<file path="src/rtl/spi7001_rx_decoder.sv">
// spi7001_rx_decoder: receiver for the SPI7001 DCLK/SDI/LE/scan pins.
// Oversamples the pins in the I_clk domain, rebuilds grayscale words,
// decodes LE-width commands and gathers full latch groups with their scan row.
module spi7001_rx_decoder #(
  parameter int WORD_W          = 16,
  parameter int WORDS_PER_LATCH = 6,
  parameter int SYNC_STAGES     = 2
) (
  input  logic                              I_clk,
  input  logic                              I_rst,
  input  logic                              I_dclk,
  input  logic                              I_sdi,
  input  logic                              I_le,
  input  logic [3:0]                        I_scan,
  output logic                              O_word_valid,
  output logic [WORD_W-1:0]                 O_word_data,
  output logic [2:0]                        O_word_idx,
  output logic                              O_latch_valid,
  output logic [WORD_W*WORDS_PER_LATCH-1:0] O_latch_data,
  output logic [1:0]                        O_latch_row,
  output logic                              O_vsync,
  output logic                              O_cmd_valid,
  output logic [3:0]                        O_cmd_code,
  output logic                              O_err
);

  localparam int         LATCH_W   = WORD_W * WORDS_PER_LATCH;
  localparam int         LAST      = SYNC_STAGES - 1;
  localparam logic [2:0] LAST_IDX  = 3'(WORDS_PER_LATCH - 1);
  localparam logic [4:0] FULL_BITS = 5'(WORD_W);

  // Pin synchronizers, edge-detect delay flops and the post-reset priming chain
  logic [SYNC_STAGES-1:0] dclk_sync_q, dclk_sync_d;
  logic [SYNC_STAGES-1:0] sdi_sync_q, sdi_sync_d;
  logic [SYNC_STAGES-1:0] le_sync_q, le_sync_d;
  logic [3:0]             scan_sync_q [SYNC_STAGES];
  logic [3:0]             scan_sync_d [SYNC_STAGES];
  logic [SYNC_STAGES:0]   primed_q, primed_d;
  logic                   dclk_dly_q, dclk_dly_d;
  logic                   sdi_dly_q, sdi_dly_d;
  logic                   le_dly_q, le_dly_d;
  logic                   dclk_rise_q, dclk_rise_d;
  logic                   le_rise_q, le_rise_d;
  logic                   le_fall_q, le_fall_d;

  // Serial assembly, LE decode state and word slots
  logic [WORD_W-1:0]      shift_q, shift_d;
  logic [4:0]             bit_cnt_q, bit_cnt_d;
  logic [3:0]             le_cnt_q, le_cnt_d;
  logic                   le_armed_q, le_armed_d;
  logic [2:0]             group_idx_q, group_idx_d;
  logic [WORD_W-1:0]      slot_q [WORDS_PER_LATCH];
  logic [WORD_W-1:0]      slot_d [WORDS_PER_LATCH];

  // Registered outputs
  logic                   word_valid_q, word_valid_d;
  logic [WORD_W-1:0]      word_data_q, word_data_d;
  logic [2:0]             word_idx_q, word_idx_d;
  logic                   latch_valid_q, latch_valid_d;
  logic [LATCH_W-1:0]     latch_data_q, latch_data_d;
  logic [1:0]             latch_row_q, latch_row_d;
  logic                   vsync_q, vsync_d;
  logic                   cmd_valid_q, cmd_valid_d;
  logic [3:0]             cmd_code_q, cmd_code_d;
  logic                   err_q, err_d;

  // Sample the pins and flag edges; edges stay masked until the sync chain and
  // delay flop hold real pin values, so a level present at reset release is not an edge
  always_comb begin
    dclk_sync_d    = {dclk_sync_q[SYNC_STAGES-2:0], I_dclk};
    sdi_sync_d     = {sdi_sync_q[SYNC_STAGES-2:0], I_sdi};
    le_sync_d      = {le_sync_q[SYNC_STAGES-2:0], I_le};
    scan_sync_d[0] = I_scan;
    for (int i = 1; i < SYNC_STAGES; i++) scan_sync_d[i] = scan_sync_q[i-1];
    primed_d       = {primed_q[SYNC_STAGES-1:0], 1'b1};
    dclk_dly_d     = dclk_sync_q[LAST];
    sdi_dly_d      = sdi_sync_q[LAST];
    le_dly_d       = le_sync_q[LAST];
    dclk_rise_d    = primed_q[SYNC_STAGES] & dclk_sync_q[LAST] & ~dclk_dly_q;
    le_rise_d      = primed_q[SYNC_STAGES] & le_sync_q[LAST] & ~le_dly_q;
    le_fall_d      = primed_q[SYNC_STAGES] & ~le_sync_q[LAST] & le_dly_q;
  end

  // Shift/count on DCLK rise first, then decode an armed LE fall from the updated counts
  always_comb begin
    shift_d       = shift_q;
    bit_cnt_d     = bit_cnt_q;
    le_cnt_d      = le_cnt_q;
    le_armed_d    = le_armed_q;
    group_idx_d   = group_idx_q;
    slot_d        = slot_q;
    word_valid_d  = 1'b0;
    word_data_d   = word_data_q;
    word_idx_d    = word_idx_q;
    latch_valid_d = 1'b0;
    latch_data_d  = latch_data_q;
    latch_row_d   = latch_row_q;
    vsync_d       = 1'b0;
    cmd_valid_d   = 1'b0;
    cmd_code_d    = cmd_code_q;
    err_d         = 1'b0;

    if (dclk_rise_q) begin
      shift_d = {shift_q[WORD_W-2:0], sdi_dly_q};
      if (bit_cnt_q != 5'd31) bit_cnt_d = bit_cnt_q + 5'd1;
      if (le_dly_q && (le_cnt_q != 4'd15)) le_cnt_d = le_cnt_q + 4'd1;
    end

    if (le_rise_q) le_armed_d = 1'b1;

    if (le_fall_q && le_armed_q) begin
      case (le_cnt_d)
        4'd0: err_d = 1'b1;
        4'd1: begin
          if (bit_cnt_d != FULL_BITS) begin
            err_d = 1'b1;
          end else begin
            word_valid_d         = 1'b1;
            word_data_d          = shift_d;
            word_idx_d           = group_idx_q;
            slot_d[group_idx_q]  = shift_d;
            if (group_idx_q == LAST_IDX) begin
              latch_valid_d = 1'b1;
              for (int i = 0; i < WORDS_PER_LATCH; i++)
                latch_data_d[LATCH_W-1-i*WORD_W -: WORD_W] = slot_d[i];
              group_idx_d = 3'd0;
              case (scan_sync_q[LAST])
                4'b0001: latch_row_d = 2'd0;
                4'b0010: latch_row_d = 2'd1;
                4'b0100: latch_row_d = 2'd2;
                4'b1000: latch_row_d = 2'd3;
                default: begin
                  latch_row_d = 2'd0;
                  err_d       = 1'b1;
                end
              endcase
            end else begin
              group_idx_d = group_idx_q + 3'd1;
            end
          end
        end
        4'd2: begin
          vsync_d     = 1'b1;
          group_idx_d = 3'd0;
        end
        default: begin
          cmd_valid_d = 1'b1;
          cmd_code_d  = le_cnt_d;
        end
      endcase
      le_armed_d = 1'b0;
      bit_cnt_d  = 5'd0;
      le_cnt_d   = 4'd0;
    end
  end

  // State and output registers; reset drops every partial word and group
  always_ff @(posedge I_clk or posedge I_rst) begin
    if (I_rst) begin
      dclk_sync_q   <= '0;
      sdi_sync_q    <= '0;
      le_sync_q     <= '0;
      for (int i = 0; i < SYNC_STAGES; i++) scan_sync_q[i] <= '0;
      primed_q      <= '0;
      dclk_dly_q    <= 1'b0;
      sdi_dly_q     <= 1'b0;
      le_dly_q      <= 1'b0;
      dclk_rise_q   <= 1'b0;
      le_rise_q     <= 1'b0;
      le_fall_q     <= 1'b0;
      shift_q       <= '0;
      bit_cnt_q     <= '0;
      le_cnt_q      <= '0;
      le_armed_q    <= 1'b0;
      group_idx_q   <= '0;
      for (int i = 0; i < WORDS_PER_LATCH; i++) slot_q[i] <= '0;
      word_valid_q  <= 1'b0;
      word_data_q   <= '0;
      word_idx_q    <= '0;
      latch_valid_q <= 1'b0;
      latch_data_q  <= '0;
      latch_row_q   <= '0;
      vsync_q       <= 1'b0;
      cmd_valid_q   <= 1'b0;
      cmd_code_q    <= '0;
      err_q         <= 1'b0;
    end else begin
      dclk_sync_q   <= dclk_sync_d;
      sdi_sync_q    <= sdi_sync_d;
      le_sync_q     <= le_sync_d;
      scan_sync_q   <= scan_sync_d;
      primed_q      <= primed_d;
      dclk_dly_q    <= dclk_dly_d;
      sdi_dly_q     <= sdi_dly_d;
      le_dly_q      <= le_dly_d;
      dclk_rise_q   <= dclk_rise_d;
      le_rise_q     <= le_rise_d;
      le_fall_q     <= le_fall_d;
      shift_q       <= shift_d;
      bit_cnt_q     <= bit_cnt_d;
      le_cnt_q      <= le_cnt_d;
      le_armed_q    <= le_armed_d;
      group_idx_q   <= group_idx_d;
      slot_q        <= slot_d;
      word_valid_q  <= word_valid_d;
      word_data_q   <= word_data_d;
      word_idx_q    <= word_idx_d;
      latch_valid_q <= latch_valid_d;
      latch_data_q  <= latch_data_d;
      latch_row_q   <= latch_row_d;
      vsync_q       <= vsync_d;
      cmd_valid_q   <= cmd_valid_d;
      cmd_code_q    <= cmd_code_d;
      err_q         <= err_d;
    end
  end

  assign O_word_valid  = word_valid_q;
  assign O_word_data   = word_data_q;
  assign O_word_idx    = word_idx_q;
  assign O_latch_valid = latch_valid_q;
  assign O_latch_data  = latch_data_q;
  assign O_latch_row   = latch_row_q;
  assign O_vsync       = vsync_q;
  assign O_cmd_valid   = cmd_valid_q;
  assign O_cmd_code    = cmd_code_q;
  assign O_err         = err_q;

endmodule

</file>
<file path="config.mk">
export PLATFORM = ihp-sg13g2
export DESIGN_NAME = spi7001_rx_decoder
export DESIGN_NICKNAME = d
export VERILOG_FILES = /design/src/rtl/spi7001_rx_decoder.sv
export SDC_FILE = /design/constraint.sdc
export NUM_CORES = 1
export LEC_CHECK = 0
export ABC_AREA = 1
export CAP_MARGIN = 5
export CORE_UTILIZATION = 60
export CTS_CLUSTER_DIAMETER = 200
export DETAILED_ROUTE_END_ITERATION = 10
export DONT_BUFFER_PORTS = 1
export PLACE_DENSITY = 0.9
export SETUP_SLACK_MARGIN = 0.05
export SKIP_CTS_REPAIR_TIMING = 1
export SYNTH_ARGS = -nofsm -noshare
export SYNTH_HDL_FRONTEND = slang
export SYNTH_SLANG_ARGS = --single-unit
</file>
<file path="constraint.sdc">
create_clock -name I_clk -period 6.7 [get_ports I_clk]
set_input_delay 1.675 -clock I_clk [delete_from_list [all_inputs] [get_ports I_clk]]
set_output_delay 1.675 -clock I_clk [all_outputs]
set_load 0.01 [all_outputs]
</file>
### Word-level counts from Yosys, hierarchy flattened

Index checks and enable logic that the tools add are counted.
Widths: inputs -> output; s select.

| word-level totals | value |
|---|---|
| flip-flop bits (word level) | 274 |
| word-level logic and storage cells | 105 |

| cells by class | value |
|---|---|
| $add $sub $neg | 3 |
| order comparisons | 2 |
| eq/ne operators | 11 |
| multiplexer cells | 32 |
| bitwise gates (word level) | 12 |
| reductions and logical operators | 12 |

Operators with widths:

| kind | count |
|---|---|
| $bwmux 96 | 1 |
| $demux 16 s3 | 1 |
| $mux 16 | 2 |
| $mux 1 | 17 |
| $mux 5 | 3 |
| $mux 4 | 3 |
| $ne 5x5->1 const B | 2 |
| $eq 4x1->1 const B | 2 |
| $eq 4x2->1 const B | 2 |
| $and 1x1->1 | 6 |
| $mux 3 | 2 |
| $pmux 2 s3 | 1 |
| $pmux 3 s2 | 1 |
| $reduce_and 3->1 | 2 |
| $add 5x1->5 const B | 1 |
| $not 1->1 | 5 |
| $add 4x1->4 const B | 1 |
| $eq 4x3->1 const B | 1 |
| $eq 4x4->1 const B | 1 |
| $ge 4x4->1 const B | 1 |
| $logic_not 4->1 | 1 |
| $lt 4x1->1 const B | 1 |
| $ne 4x4->1 const B | 1 |
| $not 3->4 | 1 |
| other kinds (10) | 13 |

### Longest topological paths before layout

Gate-level depths: netlist of run 1.

| depth | value |
|---|---|
| word-level depth | 8 |
| depth in mapped cells | 14 |

### Least setup slack after synthesis of run 1

OpenSTA, ideal clock, no wires.

| timing path | value |
|---|---|
| kind | register to output |
| start point | register latch_data_q[41] (netlist: O_latch_data[41]) |
| end point | output port O_latch_data[41] |
| arrival time | 191 ps |
| path slack | 4834 ps |
| cell stages (with the launch flop) | 1 |
| path through | dfrbpq_1 |

RTL lines:

| element | line | text |
|---|---|---|
| start: declaration | 60 | `logic [LATCH_W-1:0] latch_data_q, latch_data_d;` |
| start signal: assignment | 209 | `latch_data_q <= latch_data_d;` |
| end: declaration | 19 | `output logic [WORD_W*WORDS_PER_LATCH-1:0] O_latch_data,` |

No word-level cell between the ends.

==> results of run 1 <==
power breakdown:
part	total, W	switching [W]	internal, W
Clock	0.00145	0.000464	0.000983
Sequential	0.00215	0.0000177	0.00213
Combinational	0.000114	0.0000843	0.0000295
worst min-delay path by stage:
| stage | from | end |
|---|---|---|
| 5_1_grt | sdi_sync_q[1] | sdi_dly_q |
| 6_report | sdi_sync_q[1] | sdi_dly_q |
| 3_5_place_dp | sdi_sync_q[1] | sdi_dly_q |
| 3_3_place_gp | primed_q[0] | primed_q[1] |
| 4_1_cts | sdi_sync_q[1] | sdi_dly_q |
| 2_1_floorplan | dclk_sync_q[0] | dclk_sync_q[1] |
registers in the layout, indices dropped and copies added, names as in the netlist, 2 cells and up:
register / count
O_latch_data: 96
slot_q: 80
O_word_data: 16
shift_q: 16
bit_cnt_q: 5
O_cmd_code: 4
le_cnt_q: 4
scan_sync_d: 4
scan_sync_q: 4
O_word_idx: 3
group_idx_q: 3
primed_q: 3
O_latch_row: 2
dclk_sync_q: 2
le_sync_q: 2
sdi_sync_q: 2
worst register-to-register path: cells and delay by family (launching register included):
kind,cells,stage delay [ns]
and+or+nand+nor,6,0.72
xor gates and xnor gates,1,0.14
DFF,1,0.21
buffers and inverters,9,1.70
metrics by stage:
stage	std cells	power [W]	instance area, um^2
detailed placement	1320	0.00228	21200
floorplan	1248	0.00225	21500
global placement	1320	0.00227	21200
CTS	1370	0.00372	23200
finish	1370	0.00371	23200
global route	1370	0.00379	23200
final cells by class:
class	count	area share, %
clock buffers	50	8.91
inverters	131	3.07
multi-input cells	778	28.9
flip-flops and latches	258	54.4
tie cells	1	0.0312
repair buffers	152	4.74
synthesized netlist by cell type:
cell type,n
nor2b_2,4
nand3b_1,2
dfrbpq_1,258
nand4_1,2
a21oi_1,101
nand2_1,233
nand2_2,101
and3_1,1
buf_16,11
inv_1,131
nand3_1,111
buf_4,6
buf_2,11
buf_8,25
nor3_1,7
tiehi,1
and2_1,1
o21ai_1,106
xnor2_1,4
nor3_2,2
nor2_1,96
buf_1,27
nand2b_1,5
nand2b_2,1
nor2b_1,1
logic make-up (layout without fill, tap and decap cells):
family | after synthesis | after routing | share of synthesized area [%]
other cells | 1 | 1 | 0.0337
buf+inv | 211 | 333 | 10.1
flops | 258 | 258 | 58.7
xor+xnor | 4 | 4 | 0.269
compound gates | 207 | 207 | 8.72
simple gates | 567 | 567 | 22.2
metal layers:
layer / global-route usage [%] / wire, um / part of all wire (%) / up-vias
Metal3: 15.0 / 16300 / 41 / 354
Metal5: 0 / 0 / 0 / -
Metal1: - / - / - / 4433
Metal4: 0.685 / 2260 / 5.7 / 0
Metal2: 27.2 / 21200 / 53 / 4119
==> metrics.txt, run 1 <==
status=finished, final reports clean; HP Class=reg -> reg; Max-slew headroom=69.5%; drc violations=0; post-synthesis sequential area ratio=between 50 and 60%; Diodes inserted=0; most frequent cells in the layout=258 x dfrbpq_1, 233 x nand2_1, 152 x buf_1, 131 x inv_1, 111 x nand3_1; Die Wd=around 220 um; initial DRC count=569; worst path required time=6.82 ns; synthesized area=between 20000 and 25000 um^2; most common cell after layout, fill and taps aside=dfrbpq_1; worst setup path endpoint=O_latch_data[72]; clk_skew=between 0.008 and 0.009 ns; initial antenna violation count=0; post-synth top area share=between 50% and 60%; clock slew at reported path FFs=about 0.030 ns; drt total wl=39.8 mm; Worst-Margin Slew=~0.76 ns; synthesized flop and latch total=258; Worst Setup SP=I_rst; area of the multi-input gates=between 6000 and 7000 um^2; Syn Area/Cell=between 15 and 20 um^2; Crit Path Max Fanout=8; max-cap violations=0; H-tree depth=3; count of final setup violators=0; Clock Sinks=approximately 260; Cell Chain, Critical Path=inv_1, buf_1, buf_1, buf_1, buf_1, buf_1, buf_1; CTS tree=built; fin worst setup slack=roughly 3.7 ns; Area Growth Syn to Fin=7.91%; RR Endpoint=O_latch_data[44]; Pins Over Slew Limit=0; Crit. End Element=async pin; drt first pass iters=4; largest net degree at the start of global routing=9; Avg Vias per Cell=about 6.5; Clock Latency Late Sink=0.30 ns; Wirelength per Cell=29.0 um; die footprint=roughly 50000 um^2; Die Span Y=around 220 um; root buffer cell=buf_8; I/O Pins=~140; critical path launch point type=input port; Most Frequent Cell on Critical Path=buf_1; FILL cells=around 1600; Final GP Congestion=a little over 0.5; dpl hpwl=approximately 29 mm; Worst path top cell family by delay=buffers and inverters; post-route ant nets=0; core area=roughly 35000 um^2; first-pass GRT wire length=a little over 60 mm; Final nets=about 1400; critical path class=in -> async; GRT Residual Overflow=0; Mapped Cells=roughly 1200; worst r2r src=dclk_rise_q; Place WS=~3.4 ns; Crit path depth=7; Worst Reg-to-Reg Cells=16; total number of yosys warnings=1; Reg2Reg Setup Slack=around 3.8 ns; RSZ-0062 raised after global routing=no; # port buffers=0; CTS max path bufs=3; VDD IR-drop max=~3.1 mV; CP bufs+invs=7; routed vias=8906; Tmin final=just over 3 ns; vias in the first global route=roughly 8500; area taken by flip-flops and latches=between 10000 and 15000 um^2; synth top area cells=dfrbpq_1 59%, nand2_1 7.8%, nand2_2 5.1%, nand3_1 4.7%, o21ai_1 4.5%; share of layout cells above drive strength 1=a little under an eighth; total negative slack=0 ns; final core utilization=between 60% and 70%; dominant cell type by area after synthesis=dfrbpq_1; Initial Util=about three fifths; max incr delay on CP=0.25 ns; Fin. Hold Viols=0; post-synthesis net count=roughly 1300; Std-Cell Rows=49; hold depth=0; GRT Resource Usage Total=roughly a tenth; Worst EP arrival=around 3.2 ns; max-fanout violation count=0; f_max=331 MHz; Yosys cell types=25; final period utilization=45.1%; Worst path slowest cell=buf_1; worst hold slack=roughly 0.19 ns; Power Density=between 150 and 200 nW/um^2; Leak=around 900 nW; total CTS buffers=42; number of tapcells=0
No activity file was read; power rests on OpenSTA's default activity.
==> run 2, diff against run 1 <==
==> constraint.sdc (replaced) <==
create_clock -name I_clk -period 3.1 [get_ports I_clk]
set_input_delay 0.775 -clock I_clk [delete_from_list [all_inputs] [get_ports I_clk]]
set_output_delay 0.775 -clock I_clk [all_outputs]
set_load 0.01 [all_outputs]
==> run 2 against run 1 <==
  * Cell count fell by 0.44%
  * Clock power up 120%
  * Design area shrank 0.10%
  * Sequential power increased by 120%
  * Power up 120%
  * Utilization decreased by 0.067 points
  * Combinational power rose by 110%
  * Critical path depth increased by 7
  * Routed wire length is 0.81% lower
==> metrics.txt, run 2 (synthesized netlist as in run 1, its figures left out) <==
status=finished, final reports clean; Clock Latency Late Sink=0.31 ns; max FFs per register=96; max-fanout violation count=0; share of layout cells above drive strength 1=roughly 12%; count of final setup violators=0; most common cell after layout, fill and taps aside=dfrbpq_1; core area=around 35000 um^2; most frequent cells in the layout=258 x dfrbpq_1, 233 x nand2_1, 138 x buf_1, 130 x inv_1, 111 x nand3_1; die footprint=around 50000 um^2; drt total wl=around 40 mm; CTS tree=built; max incr delay on CP=0.26 ns; GRT Residual Overflow=0; drt first pass iters=4; Leak=approximately 900 nW; Wirelength per Cell=~29 um; worst r2r src=dclk_rise_q; max-cap violations=0; Die Span Y=around 220 um; Die Wd=between 200 and 250 um; critical path class=reg -> reg; Fin. Hold Viols=0; Diodes inserted=0; Std-Cell Rows=a little under 50; Worst EP arrival=between 2 and 3 ns; Worst path top cell family by delay=buffers and inverters; CTS max path bufs=3; Worst-Margin Slew=0.750 ns; Hold Crit Endpoint=dclk_sync_q[1]; total negative slack=0 ns; Most Frequent Cell on Critical Path=buf_1; clock slew at reported path FFs=around 0.020 ns; Avg Vias per Cell=roughly 6.3; CP bufs+invs=6; final core utilization=between 60% and 70%; root buffer cell=buf_8; RSZ-0062 raised after global routing=no; VDD IR-drop max=around 7.3 mV; first-pass GRT wire length=just over 60 mm; f_max=413 MHz; GRT Resource Usage Total=between 10% and 20%; Clock Sinks=between 200 and 300; Power Density=~350 nW/um^2; Final GP Congestion=between 0.5 and 0.6; RR Endpoint=O_latch_data[47]; HP Class=reg -> reg; number of tapcells=0; clk_skew=approximately 0.011 ns; routed vias=roughly 8600; post-route ant nets=0; Worst path slowest cell=nor2b_2; Initial Util=61.5%; I/O Pins=135; initial antenna violation count=0; Cell Chain, Critical Path=buf_1, nand2_2, nor2b_2, nand3_1, o21ai_1, nor2b_2, nor2b_2, buf_1, buf_1, buf_1, buf_1, buf_1, nand3_1, nand2_2; hold depth=0; final period utilization=between 70 and 80%; Worst Reg-to-Reg Cells=14; worst path required time=3.28 ns; Max-slew headroom=roughly 70%; initial DRC count=~470; Hold Startpoint=dclk_sync_q[0]; vias in the first global route=about 8500; Final nets=between 1000 and 1500; drc violations=0; dpl hpwl=roughly 29 mm; H-tree depth=3; Crit Path Max Fanout=8; largest net degree at the start of global routing=9; Tmin final=~2.4 ns; Pins Over Slew Limit=0; Reg2Reg Setup Slack=a little under 0.7 ns; # port buffers=0; total CTS buffers=42; Crit. End Element=register; Area Growth Syn to Fin=7.80%; critical path launch point type=register
## run 2: worst reg2reg max path, stage delays in order (launching register included)
cell and delay [ns]:
dfrbpq_1 0.19, buf_1 0.17, nand2_2 0.10, nor2b_2 0.09, nand3_1 0.16, o21ai_1 0.16, nor2b_2 0.16, nor2b_2 0.26
buf_1 0.18, buf_1 0.18, buf_1 0.18, buf_1 0.14, buf_1 0.16, nand3_1 0.13, nand2_2 0.05
## run 2: final cells by class
type | count | area (um^2)
sequential | 258 | 12600
fill | 1587 | 11800
multi-input combinational | 778 | 6720
clock buffer | 50 | 2070
timing repair buffer | 146 | 1070
inverter | 131 | 719
tie | 1 | 7.26
## run 2: through the flow
step	instance area [um^2]	hold slack, ns	instances	setup slack (ns)	power (W)
final	23200	0.190	1364	0.676	0.00802
after global routing	23200	0.191	1364	0.419	0.00817
after CTS	23200	0.186	1364	0.667	0.00803
after detailed placement	21200	0.184	1314	0.699	0.00492
after global placement	21200	0.185	1314	0.883	0.00491
after floorplan	21600	0.184	1248	0.984	0.00482
## run 2: routing by layer
layer | routed length (um) | track usage [%] | part of all wire [%] | vias to the layer above
Metal1 | - | - | - | 4401
Metal2 | 21200 | 26.7 | 54 | 3963
Metal5 | 0 | 0 | 0 | -
Metal4 | 1710 | 0.642 | 4.3 | 0
Metal3 | 16500 | 15.2 | 42 | 251
## run 2: power breakdown
part	internal, W	switching, W
sequential	0.00461	0.0000366
combinational	0.0000639	0.000174
clock	0.00212	0.00101
## run 2: worst max path at each step
stage | start | endpoint | slack (ns) | depth (start not counted)
finish | dclk_rise_q | O_latch_data[47] | 0.68 | 14
CTS | dclk_rise_q | O_latch_data[47] | 0.67 | 14
detailed placement | dclk_rise_q | O_latch_data[47] | 0.70 | 14
global placement | dclk_rise_q | O_latch_data[47] | 0.88 | 14
global route | dclk_rise_q | O_latch_data[47] | 0.42 | 14
floorplan | I_rst | O_cmd_code[0] | 0.98 | 1
==> run 3, diff against run 2 <==
--- a/config.mk
+++ b/config.mk
@@ -7,11 +7,11 @@
 export LEC_CHECK = 0
 export ABC_AREA = 1
 export CAP_MARGIN = 5
-export CORE_UTILIZATION = 60
+export CORE_UTILIZATION = 55
 export CTS_CLUSTER_DIAMETER = 200
 export DETAILED_ROUTE_END_ITERATION = 10
 export DONT_BUFFER_PORTS = 1
-export PLACE_DENSITY = 0.9
+export PLACE_DENSITY = 0.87
 export SETUP_SLACK_MARGIN = 0.05
 export SKIP_CTS_REPAIR_TIMING = 1
 export SYNTH_ARGS = -nofsm -noshare
==> constraint.sdc (replaced) <==
create_clock -name I_clk -period 2 [get_ports I_clk]
set_input_delay 0.5 -clock I_clk [delete_from_list [all_inputs] [get_ports I_clk]]
set_output_delay 0.5 -clock I_clk [all_outputs]
set_load 0.01 [all_outputs]
==> run 3 against run 2 <==
  * Fmax up 31%
  * Worst hold slack better by 0.0011 ns
  * Flip-flop and latch count unchanged
  * Register-to-register slack worse by 0.53 ns
  * Sequential power up 55%
  * Global-route usage about the same
  * First-iteration DRC count up 38%
  * Power up 55%
  * Critical path type unchanged
==> metrics.txt, run 3 (synthesized netlist as in run 1, its figures left out) <==
core area=roughly 38000 um^2; initial DRC count=around 640; Std-Cell Rows=about 50; GRT Resource Usage Total=10.2%; most frequent cells in the layout=256 x dfrbpq_1, 233 x nand2_1, 165 x buf_1, 130 x inv_1, 111 x nand3_1; wire length on Metal3=~17 mm; I/O Pins=approximately 140; critical path launch point type=register; number of tapcells=0; Wirelength per Cell=29.8 um; CTS tree=built; largest net degree at the start of global routing=9; Crit Path Max Fanout=8; drt total wl=between 40 and 50 mm; f_max=~540 MHz; Area Growth Syn to Fin=10.2%; area of the multi-input gates=6720 um^2; max-cap violations=0; GRT Residual Overflow=0; Finished Layout Cells=approximately 1400; routed vias=between 9000 and 10000; count of final setup violators=0; die footprint=54300 um^2; Clock Sinks=roughly 260; critical path class=reg -> reg; FILL cells=roughly 1800; drc violations=0; placed cell count=roughly 1400; share of layout cells above drive strength 1=between 10% and 20%; Worst EP arrival=approximately 2.0 ns; VDD IR-drop max=7.78 mV; Final GP Congestion=~0.5; Max-slew headroom=between 70% and 80%; # port buffers=0; Top Metal Used=Metal4; most common cell after layout, fill and taps aside=dfrbpq_1; cell area after layout=23800 um^2; post-placement cell area=approximately 22000 um^2; Metal4 wire length=~2.6 mm; H-tree depth=3; hold depth=0; RSZ-0062 raised after global routing=no; Clock Latency Late Sink=0.30 ns; CTS max path bufs=3; Avg Vias per Cell=roughly 6.4; Worst Reg-to-Reg Cells=13; total CTS buffers=42; Power Density=between 500 and 600 nW/um^2; dpl hpwl=~31 mm; Worst-Margin Slew=0.691 ns; Die Wd=approximately 230 um; Tmin final=1.86 ns; Die Span Y=233 um; root buffer cell=buf_8; first-pass GRT wire length=64.4 mm; area taken by flip-flops and latches=between 10000 and 15000 um^2; vias in the first global route=8798; initial antenna violation count=0; clock slew at reported path FFs=~0.03 ns; total negative slack=0 ns; Pins Over Slew Limit=0; drt first pass iters=6; Fin. Hold Viols=0; clk_skew=approximately 0.0049 ns; worst path required time=2.18 ns; Crit. End Element=register; Diodes inserted=0; final period utilization=between 90 and 100%; HP Class=reg -> reg; status=finished, final reports clean; max-fanout violation count=0; post-route ant nets=0; Initial Util=between 50% and 60%; Leak=approximately 1100 nW; Final nets=around 1400; max FFs per register=96; PnR Total Power=roughly 0.012 W; Metal2 wire length=around 22 mm
run 3: cell types whose count changed in the layout (fill, tap and decap cells not counted):
cell | before | now
buf_2 | 8 | 33
dfrbpq_2 | 0 | 2
buf_8 | 9 | 12
buf_1 | 138 | 165
buf_4 | 0 | 2
dfrbpq_1 | 258 | 256
run 3: cell type report:
type / instances / share of cell area (%)
inverter: 131 / 3.02
sequential: 258 / 53.2
timing repair buffer: 203 / 6.72
tie: 1 / 0.0306
multi-input combinational: 778 / 28.3
clock buffer: 50 / 8.72
run 3: worst max-delay path, cell delays in order (launching register included):
cell and delay, ns:
dfrbpq_2 0.22, nand2_2 0.07, nor2b_2 0.09, nand3_1 0.13, o21ai_1 0.17, nor2b_2 0.17
nor2b_2 0.16, buf_2 0.13, buf_8 0.09, buf_1 0.10, buf_2 0.13, buf_1 0.11
nand3_1 0.12, nand2_1 0.07
run 3: worst paths after layout:
| check | startpoint | endpoint | slack, ns |
|---|---|---|---|
| max in group asynchronous | I_rst | O_latch_data[47] | 1.03 |
| max | dclk_rise_q | O_latch_data[37] | 0.14 |
| max reg2reg | dclk_rise_q | O_latch_data[37] | 0.14 |
| min in group asynchronous | I_rst | shift_q[12] | 0.46 |
| min | le_sync_q[0] | le_sync_q[1] | 0.19 |
| min reg2reg | le_sync_q[0] | le_sync_q[1] | 0.19 |
run 3: report_power, final:
part	internal, W	total (W)	switching, W
Clock	0.00329	0.00486	0.00156
Sequential	0.00715	0.00721	0.0000606
Combinational	0.000106	0.000386	0.000280
run 3: routing by layer:
layer   global-route usage, %  vias up
Metal1                      -     4534
Metal2                   26.7     4175
Metal3                   14.8      329
Metal4                  0.841        0
Metal5                      0        -
run 3: metrics by stage:
step                hold slack (ns)  worst slack, ns  utilization [%]
floorplan                     0.184            0.159                -
global placement              0.184            0.258             56.8
detailed placement            0.186          0.00321             56.8
CTS                           0.188          -0.0872             62.2
global route                  0.186           0.0297             62.5
finish                        0.191            0.143             62.5
